## config.mk

```make
export PLATFORM = asap7
export DESIGN_NAME = imem_responder
export DESIGN_NICKNAME = d
export VERILOG_FILES = /design/src/rtl/imem_responder.sv
export SDC_FILE = /design/constraint.sdc
export NUM_CORES = 1
export LEC_CHECK = 0
export BUFFER_PORTS_ARGS = -buffer_cell BUFx2_ASAP7_75t_R
export CORE_UTILIZATION = 37
export CORNER = BC
export DETAILED_ROUTE_END_ITERATION = 12
export GPL_ROUTABILITY_DRIVEN = 0
export SETUP_SLACK_MARGIN = 30.0
export SYNTH_ARGS = -nofsm -noshare
export SYNTH_HDL_FRONTEND = slang
export SYNTH_SLANG_ARGS = --single-unit
```

## constraint.sdc

```tcl
# times in ps, capacitances in fF
create_clock -name CLK -period 300 [get_ports CLK]
set_input_delay 15 -clock CLK [delete_from_list [all_inputs] [get_ports CLK]]
set_output_delay 15 -clock CLK [all_outputs]
set_load 0.5 [all_outputs]
```

## src/rtl/imem_responder.sv

```systemverilog
// Instruction memory with a valid/ready program loader; the CPU is held in reset until a program is loaded.
// INSTRUCTION is a zero-latency read of PC, and FAULT latches any fetch of an unwritten or out-of-range word.
module imem_responder #(
    parameter int DEPTH = 64,
    parameter int IW    = 19
) (
    input  logic                    CLK,
    input  logic                    RESET,
    input  logic [31:0]             PC,
    output logic [IW-1:0]           INSTRUCTION,
    output logic                    CPU_RESET,
    input  logic                    LD_START,
    input  logic                    LD_VALID,
    output logic                    LD_READY,
    input  logic [IW-1:0]           LD_DATA,
    input  logic                    LD_LAST,
    output logic                    LOAD_DONE,
    output logic [$clog2(DEPTH):0]  LOAD_COUNT,
    output logic                    FAULT
);
    localparam int AW = $clog2(DEPTH);
    localparam int CW = AW + 1;
    localparam logic [CW-1:0] DEPTH_C  = CW'(DEPTH);
    localparam logic [31:0]   DEPTH_32 = 32'(DEPTH);

    typedef enum logic [1:0] {IDLE, LOAD, RUN} state_t;

    state_t            state;
    state_t            state_nxt;
    logic [IW-1:0]     mem [DEPTH];
    logic [DEPTH-1:0]  valid;
    logic [CW-1:0]     count;
    logic              start;
    logic              beat;
    logic [AW-1:0]     pc_idx;
    logic [AW-1:0]     wr_idx;
    logic              pc_bad;

    assign pc_idx = PC[AW-1:0];
    assign wr_idx = count[AW-1:0];
    // The range test guards the truncated index, so a wrapped PC never reads a valid word.
    assign pc_bad = (PC >= DEPTH_32) || !valid[pc_idx];

    always_ff @(posedge CLK) begin
        if (RESET) state <= IDLE;
        else       state <= state_nxt;
    end

    always_comb begin
        state_nxt = state;
        start     = 1'b0;
        beat      = 1'b0;
        LD_READY  = 1'b0;
        case (state)
            IDLE: begin
                if (LD_START) begin
                    start     = 1'b1;
                    state_nxt = LOAD;
                end
            end
            LOAD: begin
                LD_READY = (count < DEPTH_C) && !RESET;
                if (LD_VALID && LD_READY) begin
                    beat = 1'b1;
                    if (LD_LAST || count == DEPTH_C - CW'(1)) state_nxt = RUN;
                end
            end
            RUN: begin
                if (LD_START) begin
                    start     = 1'b1;
                    state_nxt = LOAD;
                end
            end
            default: state_nxt = IDLE;
        endcase
    end

    always_comb begin
        INSTRUCTION = '0;
        if (state == RUN && !pc_bad) INSTRUCTION = mem[pc_idx];
    end

    always_ff @(posedge CLK) begin
        if (RESET) begin
            count     <= '0;
            valid     <= '0;
            LOAD_DONE <= 1'b0;
            FAULT     <= 1'b0;
            CPU_RESET <= 1'b1;
        end else begin
            LOAD_DONE <= (state == LOAD) && (state_nxt == RUN);
            CPU_RESET <= (state_nxt != RUN);
            if (start) begin
                count <= '0;
                valid <= '0;
                FAULT <= 1'b0;
            end else begin
                if (beat) begin
                    valid[wr_idx] <= 1'b1;
                    count         <= count + CW'(1);
                end
                if (state == RUN && pc_bad) FAULT <= 1'b1;
            end
        end
    end

    // Storage itself is never reset; the valid bits decide what is readable.
    always_ff @(posedge CLK) begin
        if (beat && !RESET) mem[wr_idx] <= LD_DATA;
    end

    assign LOAD_COUNT = count;
endmodule
```

After elaboration in Yosys (flattened, before gate mapping)
Memories as Yosys holds them, arrays and structs flattened.
Cells that the tools add are included.
{"block": "op_classes", "add_sub_neg": 1, "magnitude_cmp": 5, "eq_ne": 5, "muxes": 16, "n_bitwise": 1, "reduce_logical": 15}
{"operator": "$or A64 B64 Y64", "count": 1}
{"operator": "$ge A32 B7 Y1 const B", "count": 1}
{"operator": "$mux W19", "count": 1}
{"operator": "$lt A6 B7 Y1 const B", "count": 2}
{"operator": "$mux W1", "count": 9}
{"operator": "$add A7 B1 Y7 const B", "count": 1}
{"operator": "$eq A7 B6 Y1 const B", "count": 1}
{"operator": "$logic_and A1 B1 Y1", "count": 7}
{"operator": "$lt A7 B7 Y1 const B", "count": 1}
{"operator": "$bmux W1 S6", "count": 1}
{"operator": "$demux W1 S6", "count": 1}
{"operator": "$ge A6 B1 Y1 const B", "count": 1}
{"operator": "$mux W2", "count": 3}
{"operator": "$eq A2 B2 Y1 const B", "count": 2}
{"operator": "$pmux W2 S2", "count": 1}
{"operator": "$reduce_or A2 Y1", "count": 2}
{"operator": "$logic_not A1 Y1", "count": 3}
{"operator": "$eq A2 B1 Y1 const B", "count": 1}
{"operator": "$logic_not A2 Y1", "count": 1}
{"operator": "$logic_or A1 B1 Y1", "count": 2}
{"operator": "$ne A2 B2 Y1 const B", "count": 1}
{"block": "totals", "reg_bits": 76, "ram_bits": 1216, "in_bits": 56, "out_inout_bits": 30, "elab_cells": 50, "mem_count": 1}
{"memory": "mem", "words": 64, "width": 19, "rd": 1, "rd_ports_with_merged_regs": 0, "write_ports": 1, "line_no": "30", "text": "logic [IW-1:0] mem [DEPTH];"}

Logic depth before layout (Yosys ltp)
Gate-level depths: netlist of the first run.
{"block": "depth", "ltp_word": 8, "ltp_mapped": 12, "depth_no_buf": 7}

Worst setup path before layout of the first run
OpenSTA, ideal clock, no wires.
{"block": "synth_timing", "kind": "register to register", "start": "reg count[6] (netlist: LOAD_COUNT[6])", "end": "mem mem[55][10]", "setup_ps": 15.1, "arrival_ps": 227.0, "required_ps": 284.9, "slack_ps": 57.9, "path_stages_with_launch": 9, "path_buffers": 2, "synth_period_minus_slack_ps": 242.1, "path_cell_list": "DFFHQNx1 -> INVx2 -> OR5x1 -> BUFx3 -> NOR2x1 -> NAND2x1 -> BUFx2 -> NAND2x1 -> OA21x2"}
{"block": "synth_between", "elab_chain_len": 8}
{"element": "start, declared", "line_no": "32", "text": "logic [CW-1:0] count;"}
{"element": "start signal, assigned", "line_no": "100", "text": "count <= count + CW'(1);"}
{"element": "$lt A7 B7 Y1", "line_no": "62", "text": "LD_READY = (count < DEPTH_C) && !RESET;"}
{"element": "$logic_and A1 B1 Y1", "line_no": "62"}
{"element": "$logic_and A1 B1 Y1", "line_no": "63", "text": "if (LD_VALID && LD_READY) begin"}
{"element": "$mux W1", "line_no": "63"}
{"element": "$mux W1", "line_no": "54", "text": "case (state)"}
{"element": "$logic_and A1 B1 Y1", "line_no": "109", "text": "if (beat && !RESET) mem[wr_idx] <= LD_DATA;"}
{"element": "$mux W1", "line_no": "109"}
{"element": "$mux W1 (implied by the code)", "line_no": "109"}
{"element": "end, declared", "line_no": "30"}
No other way between the ends.

Final worst setup path of the first run
{"block": "layout_timing", "start": "reg valid[15]", "end": "out INSTRUCTION[14]"}
{"block": "layout_between", "elab_chain_len": 7}
{"element": "start, declared", "line_no": "31", "text": "logic [DEPTH-1:0] valid;"}
{"element": "start signal, assigned", "line_no": "86", "text": "valid <= '0;"}
{"element": "start signal, assigned", "line_no": "95", "text": "valid <= '0;"}
{"element": "start signal, assigned by index", "line_no": "99", "text": "valid[wr_idx] <= 1'b1;"}
{"element": "$bmux W1 S6", "line_no": "42", "text": "assign pc_bad = (PC >= DEPTH_32) || !valid[pc_idx];"}
{"element": "$mux W1 (implied by the code)", "line_no": "42"}
{"element": "$logic_not A1 Y1", "line_no": "42"}
{"element": "$logic_or A1 B1 Y1", "line_no": "42"}
{"element": "$logic_not A1 Y1", "line_no": "80", "text": "if (state == RUN && !pc_bad) INSTRUCTION = mem[pc_idx];"}
{"element": "$logic_and A1 B1 Y1", "line_no": "80"}
{"element": "$mux W19", "line_no": "80"}
{"element": "end, declared", "line_no": "10", "text": "output logic [IW-1:0] INSTRUCTION,"}
No other way between the ends. The select of a mux whose other input is x is not followed.

==> results of run 1 <==
[layer usage]
| layer | wire length [um] | track usage, % | vias up |
|---|---|---|---|
| M7 | 0 | 0 | - |
| M3 | 10420 | 20.03 | 3190 |
| M1 | - | - | 23230 |
| M2 | 9190 | 25.07 | 34040 |
| M6 | 0 | 0 | 0 |
| M5 | 425 | 1.526 | 0 |
| M4 | 2381 | 2.796 | 264 |
[critical path: cells and delay by family (launching register included)]
family / cells / cell delay, ps
buffers and inverters: 2 / 35
AO/OA/AOI/OAI: 4 / 86
flip-flops: 1 / 42
AND/OR/NAND/NOR: 3 / 65
[cells by family (layout without fill, tap and decap cells)]
family                    Yosys count  in the layout
AOI/OAI and AO/OA                2268           2268
xor gates and xnor gates            1              1
buffers and inverters            1337           1309
DFF                              1292           1292
and+or+nand+nor                  2221           2221
[cells in the mapped netlist]
cell type	instances
BUFx12f	4
OAI21x1	8
AO32x1	15
OR3x1	201
AND4x1	4
AO222x2	4
OR4x1	21
OA33x2	2
OR5x1	5
INVx1	653
AND2x2	43
BUFx6f	15
OA211x2	600
NAND2x2	1
AOI21x1	27
AND5x1	2
AND3x1	94
AO21x1	1158
BUFx3	51
INVx2	2
OR2x2	23
OA21x2	441
XNOR2x2	1
DFFHQNx1	1292
AO33x2	13
BUFx4f	11
NAND2x1	773
NOR2x1	1054
BUFx2	601
[repair_timing]
action,in CTS,in global routing
setup buffers,5,3
hold endpoints to repair,523,0
gates cloned,0,1
gates resized for setup,24,20
endpoints found under the setup margin,116,134
hold buffers,84,0
pin swaps,4,10
[stage by stage]
step / worst slack (ps) / hold WS [ps] / power (mW) / cell area (sq um) / TNS, ps
finish: -29.58 / 13.07 / 14.21 / 931.9 / -503.8
global route: -36.36 / 8.129 / 14.48 / 931.9 / -645.0
CTS: -35.54 / 0.1832 / 14.25 / 930.8 / -638.4
detailed placement: 2.202 / 27.74 / 8.304 / 885.1 / 0
global placement: 3.736 / 27.52 / 8.301 / 885.1 / 0
floorplan: 57.93 / 9.734 / 8.080 / 878.3 / 0
[layout make-up]
class / count / share of cell area (%)
Multi-Input combinational cell: 4490 / 45.14
Inverter: 655 / 3.089
Timing Repair Buffer: 528 / 5.770
Sequential cell: 1292 / 40.43
Clock buffer: 109 / 3.952
Tap cell: 451 / 1.411
Clock inverter: 17 / 0.2081
[how the worst max path moves through the flow]
stage / start / end / slack [ps]
4_1_cts: valid[0] / INSTRUCTION[12] / -36
6_report: valid[15] / INSTRUCTION[14] / -30
5_1_grt: valid[16] / INSTRUCTION[14] / -36
2_1_floorplan: LOAD_COUNT[6] / mem[55][10] / 58
3_3_place_gp: PC[1] / INSTRUCTION[10] / 4
3_5_place_dp: PC[1] / INSTRUCTION[12] / 2
[power by group through the flow]
stage | combinational [mW] | clock, mW | sequential [mW]
finish | 1.37 | 6.10 | 6.74
floorplan | 1.12 | 0 | 6.96
CTS | 1.37 | 6.13 | 6.75
detailed placement | 1.33 | 0 | 6.97
global route | 1.43 | 6.31 | 6.74
global placement | 1.33 | 0 | 6.97
[sequential cells by signal, indices dropped and copies added (netlist names)]
| signal | flops |
|---|---|
| LOAD_DONE | 1 |
| CPU_RESET | 1 |
| valid | 64 |
| mem | 1216 |
| FAULT | 1 |
| LOAD_COUNT | 7 |
| state | 2 |
[cell usage in the layout (no fill, tap or decap), types with 3 or more instances in the layout]
cell / synthesis / layout
OA21x2: 441 / 441
NAND2x1: 773 / 772
INVx8: 0 / 5
INVx3: 0 / 10
OAI21x1: 8 / 8
NOR2x1: 1054 / 1051
BUFx16f: 0 / 9
BUFx12: 0 / 14
AOI21x1: 27 / 27
BUFx2: 601 / 160
OA211x2: 600 / 600
DFFHQNx1: 1292 / 1291
AO33x2: 13 / 13
INVx5: 0 / 3
BUFx6f: 15 / 151
OR4x1: 21 / 21
AO32x1: 15 / 15
NOR2x2: 0 / 3
AND3x1: 94 / 92
AO21x1: 1158 / 1158
OR2x2: 23 / 23
BUFx4f: 11 / 13
OR3x1: 201 / 200
INVx2: 2 / 3
INVx1: 653 / 650
AO222x2: 4 / 4
OR5x1: 5 / 5
AND2x4: 0 / 4
BUFx3: 51 / 221
BUFx24: 0 / 68
AND2x2: 43 / 39
==> summary.md, run 1 <==
| Metric | Value |
|---|---|
| Crit path kind | flip-flop to output pin |
| #FFs+latches synth | roughly 1.3k |
| Period utilisation layout | 109.9% |
| Yosys cell types | 29 |
| Placed insts | roughly 7.3k |
| Die Span Y | 50.72 um |
| CP Cell Sequence | NAND2x1 > OA211x2 > AO21x1 > OR5x1 > AND5x1 > OA21x2 > BUFx6f > OA21x2 > BUFx3 |
| Crit. End Element | output pin |
| Largest family of logic cells by synthesized area | compound AO/OA/AOI/OAI gates |
| NetSw | 3.238 mW |
| Clock power share | 42.9% |
| Layout Skew | 10.31 ps |
| Core area | 2365 sq um |
| Post-Syn Area | 878.3 sq um |
| Rel. slew slack | between 20% and 30% |
| First-pass GRT wire length | 32050 um |
| Compound-Gate Fraction of Synth Area | around a quarter |
| Crit-path max cell delay | 42 ps |
| All-Layer GR Usage | 10.12% |
| VDD IR max | 11.60 mV |
| R2R cell count | 8 |
| Rows | 180 |
| Vias per inst | 8.051 |
| Final WL | 22420 um |
| Leading area contributor after synthesis | DFFHQNx1 |
| Worst-path clk slew | 16 ps |
| Max Transition Viols Final | 0 |
| Total CTS buffers | 69 |
| Seq. cell area | ~380 sq um |
| Switching Fraction | 22.78% |
| Synth warn | 1 |
| Post-synthesis simple-gate area fraction | 22.19% |
| Vias in the first global route | 52.13k |
| Final #Nets | 7092 |
| Internal Power | 10.97 mW |
| Fmax | 3034 MHz |
| Violated checks | negative setup slack |
| Xor/xnor share of the synthesized area | 0.01826% |
| Reg power frac | 47.5% |
| Final ANT Viol Nets | 0 |
| IO Port Bufs | 85 |
| Vias post-DR | between 60k and 70k |
| CP max-delay cell | DFFHQNx1 |
| Global route overflow | 0 |
| 1st-iter DRT viols | 1548 |
| Worst-Margin Slew | about 240 ps |
| Non-filler cells, final | 7542 |
| Max cap viols | 0 |
| Die Wd | approximately 50 um |
| CP startpoint kind | flip-flop |
| Layout cell share with drive strength beyond 1 | 25.34% |
| Fin crit period | 329.6 ps |
| Clock Path Buffers | 3 |
| Top cell by count, worst path | OA21x2 |
| Largest net degree at the start of global routing | 85 |
| Fin util | 39.41% |
| Count of final hold-check violations | 0 |
| Adder-cell share of the synthesized area | 0% |
| DR WL/cell | 2.972 um |
| Crit path DAT | 315 ps |
| RSZ-0062 raised after global routing | true |
| Largest fanout on the critical path | 7 |
| Worst flop-to-flop path startpoint | state[1] |
| CTS H-Tree Depth | 3 |
| # setup viols final | 19 |
| DRC Markers | 0 |
| Pwr Density | about 15000 nW/um^2 |
| Clock tree from TritonCTS | done |
| Hold Path Depth | 3 |
| HPWL after DPL | 14580 um |
| Syn_area_per_cell | 0.1234 sq um |
| Die Area | ~2600 sq um |
| Worst Hold Path EP | mem[3][14] |
| Multi-input gate area | about 420 sq um |
| Logic pwr share | around a tenth |
| Clock Latency Late Sink | 80 ps |
| DRT Pass-1 Iters | 7 |
| Area added between synthesis and finish | 6.097% |
| I/O Pins | 86 |
| Leakage power | about 620 nW |
| Hold Crit Start | LD_DATA[14] |
| Syn_nets | 7175 |
| Synth area leaders | DFFHQNx1 (43%), AO21x1 (12%), NOR2x1 (10%) |
| Worst min path class | primary input to flip-flop |
| Worst reg-to-reg setup slack | between 20 and 30 ps |
| Critical path required time | 285 ps |
| Critical R2R Capture | mem[5][2] |
| Seq/Total Area, Yosys | a little over two fifths |
| Status | complete, but fails checks |
| Setup ws final | -29.58 ps |
| Cells after Synth | 7119 |
| Clock Root Buffer | BUFx16f |
| Initial cell density of the core | 37.14% |
| ANT cells | 0 |
| Filler cells | between 10k and 15k |
| Share of the synthesized area in the top cell type | a little over two fifths |
| Clock Sinks | 1292 |
(Power assumes the default switching activity.)
==> inputs of run 2 (changes only) <==
--- a/config.mk
+++ b/config.mk
@@ -7,5 +7,5 @@
 export LEC_CHECK = 0
 export BUFFER_PORTS_ARGS = -buffer_cell BUFx2_ASAP7_75t_R
-export CORE_UTILIZATION = 37
+export CORE_UTILIZATION = 45
 export CORNER = BC
 export DETAILED_ROUTE_END_ITERATION = 12
==> constraint.sdc (replaced) <==
# times in ps, capacitances in fF
create_clock -name CLK -period 300 [get_ports CLK]
set_input_delay 60 -clock CLK [delete_from_list [all_inputs] [get_ports CLK]]
set_output_delay 60 -clock CLK [all_outputs]
set_load 0.5 [all_outputs]
==> run 2 against run 1 <==
The run still ends with negative setup slack unresolved. Clock power shrank 1%. Wire length rose by 2.7%. Utilization is 9.1 points higher. Sequential power about the same. Die area is 17% lower. Final area increased by 1.2%. Via count rose by 1.4%. Sequential cell count unchanged. Worst hold slack better by 7.3 ps. First-iteration DRC count down 0.71%. Setup slack got worse by 46 ps. Critical path type is now primary input to output pin. Largest cell class unchanged. Largest power group unchanged. Highest routed layer is now M6.
==> summary.md, run 2 (synthesis results as in run 1) <==
| Metric | Value |
|---|---|
| Setup ws final | -75.40 ps (-45.82 ps) |
| Design area | 942.7 sq um (+1.2%) |
| Largest net degree at the start of global routing | 42 (-51%) |
| IO Port Bufs | 85 (unchanged) |
| Clock tree from TritonCTS | done |
| DR WL/cell | 3.035 um (+2.1%) |
| Final WL | 23010 um (+2.7%) |
| ANT cells | 0 (unchanged) |
| CP Cell Sequence | BUFx5 > INVx5 > BUFx6f > BUFx3 > OA211x2 > OR3x1 > AND3x1 > OA33x2 > AND4x1 > BUFx3 |
| Initial cell density of the core | 45.24% (+8.1 points) |
| DRC Markers | 0 (unchanged) |
| Final #Nets | 7181 (+1.3%) |
| Vias per inst | 8.118 (+0.84%) |
| Total CTS buffers | 70 (+1.4%) |
| Core area | 1942 sq um (-18%) |
| GRT M4 Usage | 3.531% (+0.74 points) |
| DRT Pass-1 Iters | 5 (-2) |
| Crit path DAT | 315 ps (about the same) |
| Critical path required time | 240 ps (-45 ps) |
| Pwr Density | 15060 nW/um^2 (-1.2%) |
| NetSw | 3.223 mW (-0.47%) |
| Vias post-DR | 61.56k (+1.4%) |
| RSZ-0062 raised after global routing | true |
| Highest-count cells in the layout ignoring fill and taps | DFFHQNx1 (1291), AO21x1 (1157), NOR2x1 (1052), NAND2x1 (772), INVx1 (650) |
| Rows | 163 (-9.4%) |
| Worst slack, placed | -72.16 ps (-74.36 ps) |
| Vias in the first global route | 51.93k (-0.37%) |
| Clock Path Buffers | 3 (unchanged) |
| M3 GRT Util | 24.13% (+4.1 points) |
| First-pass GRT wire length | 32680 um (+2.0%) |
| Max cap viols | 0 (unchanged) |
| Filler cells | 9672 (-12%) |
| Hold Path Depth | 2 (-1) |
| I/O Pins | 86 (unchanged) |
| Leakage power | 632.3 nW (+2.2%) |
| Worst min path class | primary input to flip-flop |
| Clock power share | 42.5% (-0.4 points) |
| Worst-path clk slew | 18 ps (+2 ps) |
| Crit. End Element | output pin |
| Layout cell share with drive strength beyond 1 | 26.30% (+0.96 points) |
| VDD IR max | 7.115 mV (-39%) |
| Reg power frac | 47.5% (about the same) |
| Die Wd | 46.18 um (-9.0%) |
| GR Util M2 | 31.66% (+6.6 points) |
| Die Area | 2133 sq um (-17%) |
| Fin crit period | 375.4 ps (+45.82 ps) |
| Area added between synthesis and finish | 7.332% |
| CP max-delay cell | OA211x2 |
| Worst-Margin Slew | 176.6 ps (-58.53 ps) |
| Die Span Y | 46.18 um (-9.0%) |
| Top Usage Layer GRT | M2 |
| Top cell by count, worst path | BUFx3 |
| Crit path kind | primary input to output pin |
| Fmax | 2664 MHz (-12%) |
| Count of final hold-check violations | 0 (unchanged) |
| # setup viols final | 19 (unchanged) |
| Cell Area, Placed | 901.3 sq um (+1.8%) |
| Commonest non-fill, non-tap cell in the layout | DFFHQNx1 |
| Clock Sinks | 1292 (unchanged) |
| Violated checks | negative setup slack |
| Status | complete, but fails checks |
| Most flops, register | mem |
| HPWL after DPL | 15910 um (+9.1%) |
| Switching Fraction | 22.70% (-0.084 points) |
| Clock Latency Late Sink | 82 ps (about the same) |
| Layout Skew | 12.35 ps (+2.035 ps) |
| R2R cell count | 7 (-1) |
| M3 wire length | 10580 um (+1.5%) |
| M4 WL | 2529 um (+6.2%) |
| M2 wire length | 9552 um (+3.9%) |
| Crit-path max cell delay | 35 ps (-7 ps) |
| Rel. slew slack | 44.81% (+18 points) |
| Final ANT Viol Nets | 0 (unchanged) |
| Fin util | 48.55% (+9.1 points) |
| CTS H-Tree Depth | 3 (unchanged) |
| Largest fanout on the critical path | 20 (+13) |
| 1st-iter DRT viols | 1537 (-0.71%) |
| Logic pwr share | 10.0% (+0.4 points) |
| Global route overflow | 0 (unchanged) |
| Internal Power | 10.98 mW (about the same) |
| Max Transition Viols Final | 0 (unchanged) |
| Clock Root Buffer | BUFx16f |
| Max reg flops | 1216 (unchanged) |
| Period utilisation layout | 125.1% (+15 points) |
| All-Layer GR Usage | 12.44% (+2.3 points) |
| CP startpoint kind | primary input |
==> run 2: changes by cell type in the layout (fill, tap and decap cells not counted), moves of 3 or more <==
cell,previous run,this run
BUFx4f,13,19
INVx8,5,2
BUFx12,14,7
OR3x1,200,197
BUFx6f,151,212
AND2x2,39,34
BUFx3,221,322
AND2x4,4,9
OR3x2,1,4
BUFx2,160,83
BUFx12f,0,4
==> run 2: power by group through the flow <==
stage	sequential, mW	combinational, mW	clock (mW)
6_report	6.74	1.43	6.03
5_1_grt	6.74	1.47	6.24
4_1_cts	6.75	1.42	6.05
3_5_place_dp	6.97	1.41	0
3_3_place_gp	6.97	1.40	0
2_1_floorplan	6.96	1.14	0
==> run 2: layout make-up <==
class | count | area [sq um] | share of cell area (%)
Multi-Input combinational cell | 4490 | 421.2 | 44.68
Sequential cell | 1292 | 376.8 | 39.97
Timing Repair Buffer | 616 | 66.21 | 7.023
Clock buffer | 110 | 36.77 | 3.901
Inverter | 655 | 28.78 | 3.053
Tap cell | 408 | 11.90 | 1.262
Clock inverter | 12 | 1.123 | 0.1191
==> run 2: per-layer routing <==
layer | vias to the layer above | share of wire (%)
M1 | 23400 | -
M2 | 34490 | 42
M3 | 3412 | 46
M4 | 254 | 11
M5 | 6 | 1.5
M6 | 0 | 0.039
M7 | - | 0
==> run 2: stage by stage <==
stage / std cells / setup TNS, ps / power (mW) / hold slack (ps)
after floorplan: 7119 / -135.6 / 8.101 / 34.34
after global placement: 7444 / -1326 / 8.375 / 35.39
after detailed placement: 7444 / -1299 / 8.378 / 36.45
after CTS: 7579 / -1504 / 14.23 / 2.671
after global routing: 7583 / -1496 / 14.45 / 11.26
final: 7583 / -1369 / 14.20 / 20.39
==> run 2: worst paths after layout <==
| path | start | endpoint | slack (ps) |
|---|---|---|---|
| worst max-delay path | PC[0] | INSTRUCTION[11] | -75 |
| worst min register to register | mem[23][8] | mem[23][8] | 37 |
| worst max register to register | LOAD_COUNT[4] | mem[1][7] | 24 |
| worst min-delay path | LD_DATA[3] | mem[1][3] | 20 |
==> run 2: worst max-delay path, delay by kind of cell <==
family	cells	cell delay (ps)
buffers and inverters	5	93
AO/OA/AOI/OAI	2	69
AND/OR/NAND/NOR	3	67
==> run 2: timing repair <==
action / 4_1_cts / 5_1_grt
gates cloned: 1 / 1
resized for setup: 25 / 36
setup endpoints to repair: 22 / 87
setup buffers: 7 / 3
hold buffers: 5 / 0
pin swaps: 21 / 13
hold endpoints to repair: 2 / 0
